==> src/rtl/uart_pkg.sv <==
// Shared UART definitions: receive FSM states, frame width and default bit timing.
package uart_pkg;

  typedef enum logic [2:0] {
    IDLE,
    START,
    DATA,
    PARITY,
    STOP
  } state_t;

  localparam int UART_DATA_BITS       = 8;
  localparam int DEFAULT_CLKS_PER_BIT = 868;

endpackage

==> src/rtl/uart_rx_frame_if.sv <==
// Receive-side bundle: serial line into the framer, parallel frame out to the parity checker.
interface uart_rx_frame_if;
  import uart_pkg::*;

  logic                      rx;
  logic [UART_DATA_BITS-1:0] data;
  logic                      pbit;
  logic                      pload;
  logic                      stoperror;
  logic                      busy;

  modport master (input rx, output data, output pbit, output pload, output stoperror, output busy);
  modport slave  (output rx, input data, input pbit, input pload, input stoperror, input busy);
endinterface

==> src/rtl/uart_rx_frame_sync_2ff.sv <==
// Two-flop synchroniser for an asynchronous single-bit input, with a selectable reset value.
module sync_2ff #(
  parameter bit RESET_VAL = 1'b1
) (
  input  logic clk,
  input  logic rst,
  input  logic d,
  output logic q
);

  logic meta;

  always_ff @(posedge clk or posedge rst) begin
    if (rst) begin
      meta <= RESET_VAL;
      q    <= RESET_VAL;
    end else begin
      meta <= d;
      q    <= meta;
    end
  end

endmodule

==> src/rtl/uart_rx_frame.sv <==
// UART receive framer: 8 data bits LSB-first, one parity bit, one stop bit, sampled at mid-bit.
module uart_rx_frame
  import uart_pkg::*;
#(
  parameter int CLKS_PER_BIT = DEFAULT_CLKS_PER_BIT
) (
  input  logic           clk,
  input  logic           rst,
  uart_rx_frame_if.master bus
);

  localparam int CW = (CLKS_PER_BIT > 1) ? $clog2(CLKS_PER_BIT) : 1;
  localparam logic [CW-1:0] HALF_LOAD = CW'(CLKS_PER_BIT / 2 - 1);
  localparam logic [CW-1:0] FULL_LOAD = CW'(CLKS_PER_BIT - 1);
  localparam logic [2:0]    LAST_BIT  = 3'(UART_DATA_BITS - 1);

  state_t                    state;
  logic [CW-1:0]             cnt;
  logic [2:0]                bit_cnt;
  logic [UART_DATA_BITS-1:0] shift;
  logic                      par;
  logic                      rx_s;
  logic                      tick;

  logic [UART_DATA_BITS-1:0] data_q;
  logic                      pbit_q;
  logic                      pload_q;
  logic                      stoperror_q;
  logic                      busy_q;

  sync_2ff #(.RESET_VAL(1'b1)) u_sync (
    .clk (clk),
    .rst (rst),
    .d   (bus.rx),
    .q   (rx_s)
  );

  assign tick = (cnt == '0);

  always_ff @(posedge clk or posedge rst) begin
    if (rst) begin
      state       <= IDLE;
      cnt         <= '0;
      bit_cnt     <= '0;
      shift       <= '0;
      par         <= 1'b0;
      data_q      <= '0;
      pbit_q      <= 1'b0;
      pload_q     <= 1'b0;
      stoperror_q <= 1'b0;
      busy_q      <= 1'b0;
    end else begin
      pload_q <= 1'b0;
      // Outside IDLE the counter free-runs down and reloads a full bit on every sample point.
      if (state != IDLE) cnt <= tick ? FULL_LOAD : cnt - CW'(1);
      case (state)
        IDLE: begin
          if (!rx_s) begin
            bit_cnt <= '0;
            cnt     <= HALF_LOAD;
            state   <= START;
          end
        end
        START: begin
          if (tick) begin
            if (!rx_s) begin
              state  <= DATA;
              busy_q <= 1'b1;
            end else begin
              state <= IDLE;
            end
          end
        end
        DATA: begin
          if (tick) begin
            shift   <= {rx_s, shift[UART_DATA_BITS-1:1]};
            bit_cnt <= bit_cnt + 3'd1;
            if (bit_cnt == LAST_BIT) state <= PARITY;
          end
        end
        PARITY: begin
          if (tick) begin
            par   <= rx_s;
            state <= STOP;
          end
        end
        STOP: begin
          // Leaving at mid-stop-bit leaves half a bit to catch a back-to-back start edge.
          if (tick) begin
            pload_q     <= 1'b1;
            data_q      <= shift;
            pbit_q      <= par;
            stoperror_q <= ~rx_s;
            busy_q      <= 1'b0;
            state       <= IDLE;
          end
        end
        default: state <= IDLE;
      endcase
    end
  end

  assign bus.data      = data_q;
  assign bus.pbit      = pbit_q;
  assign bus.pload     = pload_q;
  assign bus.stoperror = stoperror_q;
  assign bus.busy      = busy_q;

endmodule
==> src/flat_wrapper.sv <==
// flat-port wrapper written by rule: the top's interface ports become plain ports
module uart_rx_frame_flat import uart_pkg::*;
#(
  parameter int CLKS_PER_BIT = DEFAULT_CLKS_PER_BIT
)
  (clk, rst, bus_rx, bus_data, bus_pbit, bus_pload, bus_stoperror, bus_busy);
  uart_rx_frame_if bus_i ();
  input  logic clk;
  input  logic rst;
  input wire logic [$bits(bus_i.rx)-1:0] bus_rx;
  output wire logic [$bits(bus_i.data)-1:0] bus_data;
  output wire logic [$bits(bus_i.pbit)-1:0] bus_pbit;
  output wire logic [$bits(bus_i.pload)-1:0] bus_pload;
  output wire logic [$bits(bus_i.stoperror)-1:0] bus_stoperror;
  output wire logic [$bits(bus_i.busy)-1:0] bus_busy;
  assign bus_i.rx = bus_rx;
  assign bus_data = bus_i.data;
  assign bus_pbit = bus_i.pbit;
  assign bus_pload = bus_i.pload;
  assign bus_stoperror = bus_i.stoperror;
  assign bus_busy = bus_i.busy;
  uart_rx_frame #(.CLKS_PER_BIT(CLKS_PER_BIT)) u_core (.clk(clk), .rst(rst), .bus(bus_i));
endmodule
==> config.mk <==
export PLATFORM = asap7
export DESIGN_NAME = uart_rx_frame_flat
export DESIGN_NICKNAME = d
export VERILOG_FILES = /design/src/rtl/uart_pkg.sv /design/src/rtl/uart_rx_frame_if.sv /design/src/rtl/uart_rx_frame_sync_2ff.sv /design/src/rtl/uart_rx_frame.sv /design/src/flat_wrapper.sv
export SDC_FILE = /design/constraint.sdc
export NUM_CORES = 1
export LEC_CHECK = 0
export ABC_AREA = 1
export BUFFER_PORTS_ARGS = -buffer_cell BUFx2_ASAP7_75t_R
export CAP_MARGIN = 5
export CORE_MARGIN = 1
export CORE_UTILIZATION = 60
export CORNER = BC
export CTS_BUF_LIST = BUFx8_ASAP7_75t_R BUFx16f_ASAP7_75t_R
export DETAILED_ROUTE_END_ITERATION = 6
export PLACE_DENSITY_LB_ADDON = 0.2
export SETUP_SLACK_MARGIN = 15.0
export SLEW_MARGIN = 40
export SYNTH_ARGS = -nofsm -noshare
export SYNTH_HDL_FRONTEND = slang
export SYNTH_SLANG_ARGS = --single-unit
==> constraint.sdc <==
# times in ps, capacitances in fF
create_clock -name clk -period 473 [get_ports clk]
set_clock_uncertainty 5 [all_clocks]
set_input_delay 47.3 -clock clk [delete_from_list [all_inputs] [get_ports clk]]
set_output_delay 47.3 -clock clk [all_outputs]
set_load 1 [all_outputs]
== Word level (Yosys, flattened, before mapping) ==
Cells that the tools add are included.

* Logic and storage cells: 59
* Output and inout bits: 12
* Register bits: 39

* Add/subtract/negate cells: 2
* Reduce and logical (&&, ||, !) cells: 11
* Bitwise gates (word level): 1
* Equality and inequality tests: 12
* Multiplexer cells: 21

{| class="wikitable"
|+ Operator list
! kind !! number
|-
| 10-bit two-way mux || 4
|-
| 3-bit two-way mux || 8
|-
| 3-bit case mux with 5 select lines || 1
|-
| 10-bit logical NOT || 1
|-
| 2-bit by 1-bit != test with 1-bit output, second input constant || 5
|-
| 10-bit by 1-bit subtractor with 10-bit output, second input constant || 1
|-
| 3-bit by 2-bit equality test with 1-bit output, second input constant || 2
|-
| 3-bit equality test, second input constant || 2
|-
| 3-bit case mux with 2 select lines || 1
|-
| 2-bit AND reduction || 3
|-
| 6-bit AND reduction || 1
|-
| 1-bit two-way mux || 5
|-
| 2-bit != test, second input constant || 2
|-
| 4-bit AND reduction || 1
|-
| 2-bit nonzero test || 2
|-
| 3-bit by 1-bit adder with 3-bit output, second input constant || 1
|-
| 3-bit by 1-bit equality test with 1-bit output, second input constant || 1
|-
| 3-bit logical NOT || 1
|-
| 3-bit AND reduction || 1
|-
| 3-bit nonzero test || 1
|-
| 2-bit two-way mux || 1
|-
| 1-bit case mux with 2 select lines || 1
|-
| 1-bit NOT || 1
|}

== Logic depth before layout (Yosys ltp) ==
Gate-level depths: netlist (run 1).

* Depth after elaboration: 5
* Mapped depth: 8
* Gate-level depth less buffers: 7

== Modules after synthesis ==
Synthesis (run 1) repeated with hierarchy kept, for this count alone.

* Cell total of the unflattened synthesis: 221
* Area, all modules: 31.289 sq um

{| class="wikitable"
|+ By module, submodules not included
! module !! area an instance (sq um) !! times used !! cells an instance
|-
| uart_rx_frame || 30.268 || 1 || 215
|-
| sync_2ff || 1.021 || 1 || 6
|}

== Worst setup path before layout (run 1) ==
No wires, ideal clock.

* Path kind: register -> register
* Start: register u_core.cnt[5]
* End: register u_core.busy_q (netlist: u_core.bus.busy)
* Arrival time: 174.4 ps
* Setup slack: 279.1 ps
* Data required time: 453.5 ps
* Buffers on the path: 1
* Library setup time: 14.5 ps
* Stages on the path, launching flop included: 8
* Path through: DFFASRHQNx1 -> NAND2x2 -> NOR2x2 -> NAND2x2 -> NOR2x2 -> NAND2x2 -> BUFx12f -> AND2x4

* Longest elaborated chain between the ends: 3
* Elaborated cells on any way between the ends: 4
* Those cells by class: 2 x eq/ne; 2 x reduce/logical

{| class="wikitable"
|+ Ends and longest elaborated chain
! item !! line !! RTL
|-
| start, declared || uart_rx_frame.sv:18 || <nowiki>logic [CW-1:0] cnt;</nowiki>
|-
| start signal, assigned || uart_rx_frame.sv:55 || <nowiki>if (state != IDLE) cnt <= tick ? FULL_LOAD : cnt - CW'(1);</nowiki>
|-
| 10-bit logical NOT * || uart_rx_frame.sv:38 || <nowiki>assign tick = (cnt == '0);</nowiki>
|-
| 2-bit by 1-bit != test with 1-bit output (no line) || n/a ||
|-
| 4-bit AND reduction (no line) * || n/a ||
|-
| end signal, assigned || uart_rx_frame.sv:51 || <nowiki>busy_q <= 1'b0;</nowiki>
|-
| end signal, assigned || uart_rx_frame.sv:68 || <nowiki>busy_q <= 1'b1;</nowiki>
|-
| end signal, assigned || uart_rx_frame.sv:94 || <nowiki>busy_q <= 1'b0;</nowiki>
|-
| end, declared || uart_rx_frame.sv:29 || <nowiki>logic busy_q;</nowiki>
|}

Mark *: on every way between the ends. The rest lies on a longest branch, timed or not.
A chain may end at the register's enable or synchronous reset.

== Worst setup path in the final report (run 1) ==
* Start: register u_core.cnt[0]
* End: register u_core.data_q[6] (netlist: u_core.bus.data[6])

* Longest elaborated chain between the ends: 2

{| class="wikitable"
|+ Ends and longest elaborated chain
! item !! line !! RTL
|-
| 10-bit logical NOT || uart_rx_frame.sv:38 ||
|-
| 2-bit AND reduction (no line) || n/a ||
|-
| end signal, assigned || uart_rx_frame.sv:91 || <nowiki>data_q <= shift;</nowiki>
|-
| end, declared || uart_rx_frame.sv:25 || <nowiki>logic [UART_DATA_BITS-1:0] data_q;</nowiki>
|}

Every way passes these cells.

==> Implementation_results.wiki, run 1 <==
{| class="wikitable"
! Metric !! Value
|-
| Run status || complete, no violations
|-
| Core ar. || roughly 50 sq um
|-
| Time the final worst path needs with I/O delays and setup || ~240 ps
|-
| Insertion delay to the later sink of the worst-skew pair || ~36 ps
|-
| Register bit count reported by yosys || 39
|-
| Vertical extent of the die || between 9 and 10 um
|-
| Antenna diode instance count || 0
|-
| Number of search-and-repair iterations in the first detailed-routing pass || 3
|-
| Setup-violating endpoint count in the final report || 0
|-
| Sequential cell area fraction in the yosys report || around 47%
|-
| Top_reg_cell synth || DFFASRHQNx1_ASAP7_75t_R
|-
| Xor and xnor fraction of the mapped netlist area || under 10%
|-
| Boundary pin count || 15
|-
| Library cell with the largest summed area after synthesis || DFFASRHQNx1_ASAP7_75t_R
|-
| Aggregate routed wire length || 429 um
|-
| R2r endpoint || u_core.bus.data[6]
|-
| Synthesized-area fraction occupied by adder cells || 0%
|-
| GRT Residual Overflow || 0
|-
| Setup TNS after final layout || 0 ps
|-
| Synth Instances || around 210
|-
| Total power density per cell area || roughly 4800 mW/mm^2
|-
| First-pass GRT wire length || ~750 um
|-
| Library cell with the highest instance count after synthesis || DFFASRHQNx1_ASAP7_75t_R
|-
| Clock Pin Slew Worst Setup and Hold Paths || about 11 ps
|-
| Length of routed wiring on M2 || between 150 and 200 um
|-
| Global-route usage over all layers || under 10%
|-
| Root buffer cell || BUFx8_ASAP7_75t_R
|-
| Width of the chip || just over 9 um
|-
| Category of the most critical setup path || register to register
|-
| Post-CTS setup repair buffer count || 0
|-
| Number of buffers created by CTS || 5
|-
| Warnings, synthesis || 1
|-
| Cts repair resizes || 0
|-
| Setup crit end kind || register
|-
| Number of hold buffers added after cts || 0
|-
| Slew at the pin with the worst max-slew slack || between 100 and 150 ps
|-
| RSZ-0062 raised after global routing || false
|-
| I/O Buffers || 14
|-
| CTS tree || built
|-
| Sum of net half-perimeters after detailed placement || roughly 330 um
|-
| Antenna Nets Post-Route || 0
|-
| Detailed-routed wire length on M4 || 25 um
|-
| Critical Path AT || between 200 and 300 ps
|-
| Worst slack on hold paths || around 4.7 ps
|-
| Largest net degree at the start of global routing || 40
|-
| H-tree Lvls || 2
|-
| Final design instance area without fill || roughly 36 sq um
|-
| Maximum ir drop on the vdd rail || around 1.8 mV
|-
| F_max || roughly 4200 MHz
|-
| Data required time at the worst endpoint || roughly 500 ps
|-
| Slew Limit Headroom || between 60% and 70%
|-
| Synthesized cell area || approximately 32 sq um
|-
| Die Area || 85.5 sq um
|-
| Combinational family with the most area after synthesis || simple AND/OR/NAND/NOR gates
|-
| Vias after detailed routing || 1774
|-
| Count of cells along the worst register-to-register path || 7
|-
| Commonest cells in the synthesized netlist || 39 x DFFASRHQNx1_ASAP7_75t_R, 32 x INVx1_ASAP7_75t_R, 24 x NAND2x1_ASAP7_75t_R
|-
| Number of instances on the worst hold path || 1
|-
| Register-to-register path setup slack || approximately 240 ps
|-
| Ranking of synthesized cells by area || DFFASRHQNx1_ASAP7_75t_R 47%, OAI21x1_ASAP7_75t_R 8.5%, NAND2x1_ASAP7_75t_R 6.7%, NAND2x2_ASAP7_75t_R 6.0%, NOR2x1_ASAP7_75t_R 5.0%
|-
| Final routed wire length divided by cell count || 1.35 um
|-
| NumNets Final || approximately 270
|-
| Area share of and/or/nand/nor cells after synthesis || 26.2%
|-
| DRT iter0 DRCs || 24
|-
| Residual DRC count || 0
|-
| Share of the core filled with cells || a little over 70%
|-
| Number of pins with negative max-slew slack in the final report || 0
|-
| Post-detailed-placement cell area || approximately 35 sq um
|-
| Area grow syn2layout || 14.9%
|-
| Area fraction in compound gates after synthesis || roughly 17%
|-
| Class of the worst hold path || input pin to register
|-
| Number of maximum-capacitance constraint violations || 0
|-
| Start point of the worst min-delay path || bus_rx
|-
| Crit Reg-Reg Startpoint || u_core.cnt[0]
|-
| Share of synthesized registers carrying an async set or reset || 100%
|-
| Routability cong. || ~0.53
|-
| Vias per std cell || around 5.6
|-
| Number of hold-slack violations in the final timing report || 0
|-
| Portion of synthesized cell area occupied by the leading cell type || a little under half
|-
| Peak fanout along the critical path || 22
|-
| Initial Util || a little over three fifths
|-
| M3 wirelength from detailed routing || around 220 um
|-
| FILL cells || 256
|-
| Share of the clock period used by the worst path || about half
|-
| Leakage power total || 17.8 nW
|-
| Fraction of layout cells with a size suffix above 1 || between 20% and 30%
|-
| Startpoint type of the worst setup path || register
|-
| Synthesized area per cell || roughly 0.15 sq um
|-
| Vias in the first global route || 1717
|-
| Worst hold endpoint || u_core.u_sync.meta
|-
| Netlist cell types || 27
|-
| # clock sinks || 39
|-
| Max Buffers Root-to-Sink || 2
|-
| Placement row count || 26
|}
state kept, by name, summed over array words and instances (netlist names), 3 cells and up:
name	cells
u_core.bit_cnt	3
u_core.bus.data	8
u_core.cnt	10
u_core.shift	8
u_core.state	3
kinds of logic (layout without fill, tap and decap cells):
group,count (synthesis),after routing
AO/OA/AOI/OAI,50,50
XOR/XNOR,3,3
buffers and inverters,41,60
flip-flops,39,39
other,1,39
AND/OR/NAND/NOR,74,74
how the worst max path moves through the flow:
stage,from,end,cells after the start
2_1_floorplan,u_core.cnt[5],u_core.bus.busy,7
3_3_place_gp,u_core.cnt[0],u_core.bus.busy,6
3_5_place_dp,u_core.cnt[0],u_core.bus.busy,6
4_1_cts,u_core.cnt[0],u_core.bus.busy,6
5_1_grt,u_core.cnt[5],u_core.bus.data[6],7
6_report,u_core.cnt[0],u_core.bus.data[6],7
through the flow:
step | power, mW | worst slack [ps] | cells
5_1_grt | 0.178 | 226 | 317
2_1_floorplan | 0.0805 | 279 | 246
6_report | 0.173 | 236 | 317
3_5_place_dp | 0.0816 | 240 | 309
4_1_cts | 0.174 | 238 | 317
3_3_place_gp | 0.0816 | 245 | 309
layout make-up:
| cell class | instances | area (sq um) | share of cell area [%] |
|---|---|---|---|
| well taps | 52 | 1.52 | 4.19 |
| flip-flops and latches | 39 | 14.8 | 40.8 |
| tie cells | 39 | 1.71 | 4.71 |
| clock inverters | 3 | 0.190 | 0.523 |
| inverters | 37 | 1.78 | 4.91 |
| multi-input cells | 127 | 14.3 | 39.4 |
| repair buffers | 15 | 1.11 | 3.06 |
| clock buffers | 5 | 0.875 | 2.42 |
critical path, cell delays in order (launching register included):
cell	delay [ps]
DFFASRHQNx1_ASAP7_75t_R	53
NAND2x2_ASAP7_75t_R	21
NOR2x2_ASAP7_75t_R	22
INVx6_ASAP7_75t_R	12
NOR2x2_ASAP7_75t_R	18
NAND2x2_ASAP7_75t_R	55
NAND2x1_ASAP7_75t_R	16
OAI21x1_ASAP7_75t_R	9
routing by layer:
layer / vias up / GRT usage [%] / share of wire (%)
M7: - / 0 / 0
M6: 0 / 0 / 0
M5: 0 / 2.12 / 2.8
M4: 12 / 2.27 / 5.8
M3: 65 / 13.6 / 51
M2: 977 / 15.4 / 40
M1: 720 / - / -
placed cells by master (no fill, tap or decap):
cell type                instances
NOR2x2_ASAP7_75t_R               3
OA21x2_ASAP7_75t_R               2
NOR3x1_ASAP7_75t_R               2
AND3x1_ASAP7_75t_R               2
INVx6_ASAP7_75t_R                1
NAND2x1_ASAP7_75t_R             24
INVx4_ASAP7_75t_R                2
AND4x1_ASAP7_75t_R               2
DFFASRHQNx1_ASAP7_75t_R         39
AOI22x1_ASAP7_75t_R              1
AOI21x1_ASAP7_75t_R              9
OAI21x1_ASAP7_75t_R             23
NAND3x1_ASAP7_75t_R              5
AO21x1_ASAP7_75t_R              13
AND2x4_ASAP7_75t_R               2
NAND2x2_ASAP7_75t_R             13
XOR2x2_ASAP7_75t_R               3
NAND3x2_ASAP7_75t_R              1
BUFx2_ASAP7_75t_R               14
AND2x2_ASAP7_75t_R               2
INVx2_ASAP7_75t_R                4
INVx1_ASAP7_75t_R               33
BUFx8_ASAP7_75t_R                5
TIEHIx1_ASAP7_75t_R             39
BUFx3_ASAP7_75t_R                1
OAI22x1_ASAP7_75t_R              2
NOR2x1_ASAP7_75t_R              18
power breakdown:
group / internal (mW) / total [mW] / switching, mW
Combinational: 0.000747 / 0.00664 / 0.00589
Sequential: 0.0729 / 0.0733 / 0.000407
Clock: 0.0503 / 0.0931 / 0.0428
No activity file was read; power rests on OpenSTA's default activity.
==> inputs of run 2 (changes only) <==
ABC_AREA = 0   (was 1)
CORE_UTILIZATION = 54   (was 60)
clock period = 200 ps   (was 473 ps; I/O delays follow)
==> Implementation_results.wiki, run 2 <==
{| class="wikitable"
! Metric !! Value
|-
| Area share of and/or/nand/nor cells after synthesis || a little under a quarter
|-
| Top register by number of flip-flops || u_core.cnt
|-
| Warnings, synthesis || 1
|-
| Category of the most critical setup path || register to register
|-
| Setup crit end kind || register
|-
| Width of the chip || ~9 um
|-
| Number of search-and-repair iterations in the first detailed-routing pass || 2
|-
| Root buffer cell || BUFx8_ASAP7_75t_R
|-
| Xor and xnor fraction of the mapped netlist area || around 1.1%
|-
| M3 wirelength from detailed routing || between 200 and 250 um
|-
| Number of pins with negative max-slew slack in the final report || 0
|-
| Synth Instances || 183
|-
| Netlist cell types || 28
|-
| Data required time at the worst endpoint || ~220 ps
|-
| Residual DRC count || 0
|-
| F_max || between 5000 and 6000 MHz
|-
| Antenna Nets Post-Route || 0
|-
| Combinational family with the most area after synthesis || simple AND/OR/NAND/NOR gates
|-
| Sequential cell area fraction in the yosys report || 52.2%
|-
| Detailed-routed wire length on M4 || roughly 39 um
|-
| Sum of net half-perimeters after detailed placement || around 320 um
|-
| Register bit count reported by yosys || 39
|-
| Max Buffers Root-to-Sink || 2
|-
| Total power density per cell area || approximately 12000 mW/mm^2
|-
| Insertion delay to the later sink of the worst-skew pair || about 37 ps
|-
| Area fraction in compound gates after synthesis || ~16%
|-
| Initial Util || between 50 and 60%
|-
| Vertical extent of the die || 9.24 um
|-
| Routability cong. || roughly 0.52
|-
| Final WS setup || between 10 and 15 ps
|-
| Global-route usage over all layers || around 7.0%
|-
| Ranking of synthesized cells by area || DFFASRHQNx1_ASAP7_75t_R 52%, OA21x2_ASAP7_75t_R 6.1%, NAND2x1_ASAP7_75t_R 5.6%, AOI21x1_ASAP7_75t_R 4.9%, INVx1_ASAP7_75t_R 4.3%
|-
| Library cell with the highest instance count after synthesis || DFFASRHQNx1_ASAP7_75t_R
|-
| Clock Pin Slew Worst Setup and Hold Paths || about 12 ps
|-
| Aggregate routed wire length || roughly 460 um
|-
| Number of hold-slack violations in the final timing report || 0
|-
| Share of the clock period used by the worst path || ~93%
|-
| Antenna diode instance count || 0
|-
| Synthesized area per cell || around 0.15 sq um
|-
| Slew at the pin with the worst max-slew slack || between 50 and 60 ps
|-
| Dpl ws || about 5.7 ps
|-
| Library cell with the largest summed area after synthesis || DFFASRHQNx1_ASAP7_75t_R
|-
| Maximum ir drop on the vdd rail || about 4.6 mV
|-
| Commonest cells after routing, fill and taps aside || 39 x DFFASRHQNx1_ASAP7_75t_R, 39 x TIEHIx1_ASAP7_75t_R, 27 x INVx1_ASAP7_75t_R
|-
| NumNets Final || 273
|-
| Die Area || 85.4 sq um
|-
| Boundary pin count || 15
|-
| Portion of synthesized cell area occupied by the leading cell type || between 50 and 60%
|-
| Fraction of layout cells with a size suffix above 1 || roughly two fifths
|-
| Number of maximum-capacitance constraint violations || 0
|-
| Top_reg_cell synth || DFFASRHQNx1_ASAP7_75t_R
|-
| Vias after detailed routing || between 1500 and 2000
|-
| Max FFs per register || 10
|-
| Synthesized-area fraction occupied by adder cells || 0%
|-
| Placement row count || 26
|-
| RSZ-0062 raised after global routing || true
|-
| Vias in the first global route || approximately 1600
|-
| Core ar. || 50.4 sq um
|-
| # clock sinks || 39
|-
| Final routed wire length divided by cell count || 1.43 um
|-
| Critical Path AT || between 200 and 250 ps
|-
| Share of the core filled with cells || around 72%
|-
| Run status || complete, no violations
|-
| Time the final worst path needs with I/O delays and setup || around 190 ps
|-
| Class of the worst hold path || input pin to register
|-
| Number of buffers created by CTS || 5
|-
| Area grow syn2layout || 28.7%
|-
| I/O Buffers || 14
|-
| Commonest cells in the synthesized netlist || 39 x DFFASRHQNx1_ASAP7_75t_R, 28 x INVx1_ASAP7_75t_R, 18 x NAND2x1_ASAP7_75t_R
|-
| Peak fanout along the critical path || 8
|-
| GRT Residual Overflow || 0
|-
| Slew Limit Headroom || slightly above 80%
|-
| Leakage power total || 22.1 nW
|-
| CTS tree || built
|-
| Length of routed wiring on M2 || between 150 and 200 um
|-
| Synthesized cell area || 28.3 sq um
|-
| Startpoint type of the worst setup path || register
|-
| H-tree Lvls || 2
|-
| First-pass GRT wire length || approximately 760 um
|-
| Setup-violating endpoint count in the final report || 0
|-
| Vias per std cell || about 5.9
|-
| Share of synthesized registers carrying an async set or reset || 100%
|-
| DRT iter0 DRCs || 38
|-
| Largest net degree at the start of global routing || 24
|}
run 2: cell count changes after synthesis, sizes merged, moves of 9 or more:
cell and delta:
NOR2 -19, NAND2 -19, OAI21 -22, OA21 +15, INV -9
run 2: final cells by class:
| type | count | area, sq um |
|---|---|---|
| Clock inverter | 1 | 0.0583 |
| Tap cell | 52 | 1.52 |
| Multi-Input combinational cell | 109 | 11.7 |
| Sequential cell | 39 | 14.8 |
| Fill cell | 244 | 14.0 |
| Tie cell | 39 | 1.71 |
| Inverter | 28 | 1.24 |
| Clock buffer | 6 | 1.05 |
| Timing Repair Buffer | 48 | 4.42 |
run 2: worst paths after layout:
check                                        start            endpoint  slack (ps)  cells past startpoint
worst max register to register       u_core.cnt[0]     u_core.shift[6]          14                      6
min in group asynchronous                      rst  u_core.bus.data[4]           2                      3
worst max-delay path                 u_core.cnt[0]     u_core.shift[6]          14                      6
worst min register to register  u_core.u_sync.meta     u_core.u_sync.q          27                      1
worst min-delay path                        bus_rx  u_core.u_sync.meta           1                      3
max in group asynchronous                      rst  u_core.u_sync.meta         134                      4
run 2: kinds of logic after synthesis:
| family | after synthesis |
|---|---|
| AO/OA/AOI/OAI | 42 |
| XOR/XNOR | 2 |
| buffers and inverters | 34 |
| flip-flops | 39 |
| other | 1 |
| AND/OR/NAND/NOR | 65 |
run 2: metal layers:
layer,global-route usage [%],vias up,part of all wire [%]
M6,0,0,0
M5,3.01,0,3.5
M1,-,738,-
M2,17.1,1019,39
M7,0,-,0
M4,1.79,18,8.5
M3,12.6,109,49
run 2: through the flow:
step	setup TNS (ps)	power (mW)	hold WS, ps	instance area [sq um]	instances
after floorplan	-1.53	0.189	5.03	30.1	221
after global placement	0	0.193	16.2	33.3	296
after detailed placement	0	0.193	16.1	33.3	296
after CTS	0	0.427	0.985	35.7	314
after global routing	0	0.434	0.540	36.5	322
final	0	0.424	1.05	36.5	322
run 2: what timing repair did:
action                     in CTS  in global routing
setup endpoints to repair      20                 24
hold buffers                    3                  0
hold endpoints to repair        8                  0
setup buffers                   7                  8
resized for setup               6                  1
gates cloned                    1                  0
pin swaps                       5                  5
run 2: worst max-delay path: stages, from the launching register on:
cell and delay, ps:
DFFASRHQNx1_ASAP7_75t_R 43, AND4x2_ASAP7_75t_R 34, BUFx6f_ASAP7_75t_R 17, NAND3x2_ASAP7_75t_R 9, OR3x2_ASAP7_75t_R 33, BUFx6f_ASAP7_75t_R 20, AOI21x1_ASAP7_75t_R 9
run 2: power breakdown:
part / switching [mW] / internal [mW] / leakage, nW / total, mW
sequential: 0.000378 / 0.172 / 4.04 / 0.173
combinational: 0.0147 / 0.00333 / 17.1 / 0.0180
clock: 0.0961 / 0.137 / 0.946 / 0.233
total: 0.111 / 0.313 / 22.1 / 0.424
==> inputs of run 3 (changes only) <==
clock period = 158 ps   (was 200 ps; I/O delays follow)
==> Implementation_results.wiki, run 3 (same netlist as run 2, synthesis figures left out) <==
{| class="wikitable"
! Metric !! Value
|-
| Run status || complete, but fails checks
|-
| Violations in the final reports || setup timing
|-
| Sequential Power Share || 39.6%
|-
| Boundary pin count || 15
|-
| Sw Pwr || roughly 0.15 mW
|-
| Setup-violating endpoint count in the final report || 36
|-
| Sum of net half-perimeters after detailed placement || between 300 and 400 um
|-
| Vias after detailed routing || about 2100
|-
| # clock sinks || 39
|-
| Sw Ratio || between 20% and 30%
|-
| Vias per std cell || just under 6
|-
| Sequential cell area || between 10 and 15 sq um
|-
| Area grow syn2layout || 39.0%
|-
| Buffers and inverters on the worst path || 1
|-
| Total Power || approximately 0.55 mW
|-
| Antenna diode instance count || 0
|-
| Internal power || 0.401 mW
|-
| NumNets Final || 296
|-
| Combined area of the multi-input logic cells || 11.9 sq um
|-
| Class of the worst hold path || input pin to asynchronous set/reset pin
|-
| Antenna Nets Post-Route || 0
|-
| Setup crit end kind || register
|-
| Maximum ir drop on the vdd rail || approximately 5.5 mV
|-
| Placement row count || 26
|-
| Cells traversed along the worst timing path || AND4x2, AND3x4, AND4x2, BUFx6f, OA21x2
|-
| Peak fanout along the critical path || 5
|-
| Comb power frac || approximately 4.5%
|-
| CTS tree || built
|-
| Number of buffers created by CTS || 5
|-
| Initial Util || between 50% and 60%
|-
| Final design instance area without fill || slightly below 40 sq um
|-
| F_max || between 5000 and 6000 MHz
|-
| Startpoint type of the worst setup path || register
|-
| Worst slack on hold paths || between 0.7 and 0.8 ps
|-
| Commonest cells after routing, fill and taps aside || 39 x DFFASRHQNx1_ASAP7_75t_R, 39 x TIEHIx1_ASAP7_75t_R, 34 x BUFx3_ASAP7_75t_R
|-
| Most repeated library cell on the critical path || AND4x2_ASAP7_75t_R
|-
| H-tree Lvls || 2
|-
| Number of pins with negative max-slew slack in the final report || 0
|-
| Width of the chip || approximately 9.2 um
|-
| DRT iter0 DRCs || 15
|-
| Routability cong. || between 0.5 and 0.6
|-
| Final WS setup || -28.2 ps
|-
| Top register by number of flip-flops || u_core.cnt
|-
| GRT Residual Overflow || 0
|-
| Crit-path max cell delay || between 40 and 50 ps
|-
| Number of hold-slack violations in the final timing report || 0
|-
| Dpl ws || -28.7 ps
|-
| Core ar. || 50.4 sq um
|-
| Die Area || 85.4 sq um
|-
| First-pass GRT wire length || a little under 900 um
|-
| Max Buffers Root-to-Sink || 2
|-
| Total power density per cell area || around 14000 mW/mm^2
|-
| Final routed wire length divided by cell count || approximately 1.5 um
|-
| Critical Path Slowest Stage Cell || DFFASRHQNx1_ASAP7_75t_R
|-
| Critical Path AT || just over 200 ps
|-
| Root buffer cell || BUFx8_ASAP7_75t_R
|-
| Fraction of layout cells with a size suffix above 1 || 44.9%
|-
| Time the final worst path needs with I/O delays and setup || 186 ps
|-
| Setup TNS after final layout || -772 ps
|-
| RSZ-0062 raised after global routing || true
|-
| Share of the clock period used by the worst path || 118%
|-
| Max FFs per register || 10
|-
| I/O Buffers || 14
|-
| Post-detailed-placement cell area || 35.5 sq um
|-
| Number of maximum-capacitance constraint violations || 0
|-
| Vertical extent of the die || 9.24 um
|-
| FILL cells || between 200 and 300
|-
| Number of search-and-repair iterations in the first detailed-routing pass || 2
|-
| Data required time at the worst endpoint || approximately 180 ps
|-
| Residual DRC count || 0
|-
| Category of the most critical setup path || register to register
|-
| Slew Limit Headroom || about three quarters
|-
| Aggregate routed wire length || slightly above 500 um
|-
| Clock Pin Slew Worst Setup and Hold Paths || about 12 ps
|-
| Vias in the first global route || between 1500 and 2000
|-
| Insertion delay to the later sink of the worst-skew pair || 36 ps
|-
| Slew at the pin with the worst max-slew slack || ~76 ps
|-
| Clock Power Share || a little under three fifths
|-
| Category of cells accounting for the largest share of critical-path delay || simple AND/OR/NAND/NOR gates
|-
| Largest net degree at the start of global routing || 21
|-
| Leakage power total || 26.4 nW
|-
| Global-route usage over all layers || 7.89%
|}
-- run 3: timing repair --
| action | in CTS | in global routing |
|---|---|---|
| resized for setup | 15 | 9 |
| setup buffers | 13 | 2 |
| hold endpoints to repair | 9 | 0 |
| gates cloned | 2 | 0 |
| pin swaps | 17 | 15 |
| hold buffers | 4 | 0 |
| endpoints found under the setup margin | 37 | 37 |
-- run 3: routing by layer --
metal  GRT usage [%]  share of wire, %  vias to the layer above  routed length, um
M1                 -                 -                      786                  -
M2              17.4                36                     1158                187
M7                 0                 0                        -                  0
M3              16.7                54                      104                282
M5              1.87               1.7                        0                  9
M4              2.27               7.5                       12                 39
M6                 0                 0                        0                  0
-- run 3: area by class of cell --
class / count / share of cell area, %
clock inverters: 2 / 0.333
well taps: 52 / 3.85
tie cells: 39 / 4.33
inverters: 28 / 3.22
repair buffers: 71 / 17.8
multi-input cells: 109 / 30.2
flip-flops and latches: 39 / 37.5
clock buffers: 6 / 2.67
-- run 3: metrics by stage --
| step | std cells | util [%] |
|---|---|---|
| after CTS | 344 | 77.1 |
| after detailed placement | 317 | 70.5 |
| after global placement | 317 | 70.5 |
| after global routing | 346 | 78.1 |
| final | 346 | 78.1 |
| after floorplan | 221 | - |
-- run 3: worst paths after layout --
check | cells after the start | to | slack (ps) | startpoint
setup / recovery | 5 | u_core.bus.stoperror | -28 | u_core.cnt[2]
hold / removal | 3 | u_core.bus.data[3] | 0.8 | rst
setup reg to reg | 5 | u_core.bus.stoperror | -28 | u_core.cnt[2]
hold reg to reg | 1 | u_core.u_sync.q | 27 | u_core.u_sync.meta
max in group asynchronous | 4 | u_core.cnt[0] | 90 | rst
min in group clk | 4 | u_core.u_sync.meta | 9 | bus_rx
-- run 3: worst min-delay path: stages --
cell               delay, ps
BUFx2_ASAP7_75t_R         11
BUFx2_ASAP7_75t_R         12
INVx1_ASAP7_75t_R         28
-- run 3: power by group through the flow --
| stage | clock network, mW | registers (mW) | logic, mW |
|---|---|---|---|
| 2_1_floorplan | 0 | 0.225 | 0.0153 |
| 3_3_place_gp | 0 | 0.224 | 0.0223 |
| 3_5_place_dp | 0 | 0.224 | 0.0224 |
| 4_1_cts | 0.311 | 0.219 | 0.0246 |
| 5_1_grt | 0.320 | 0.219 | 0.0271 |
| 6_report | 0.309 | 0.219 | 0.0251 |
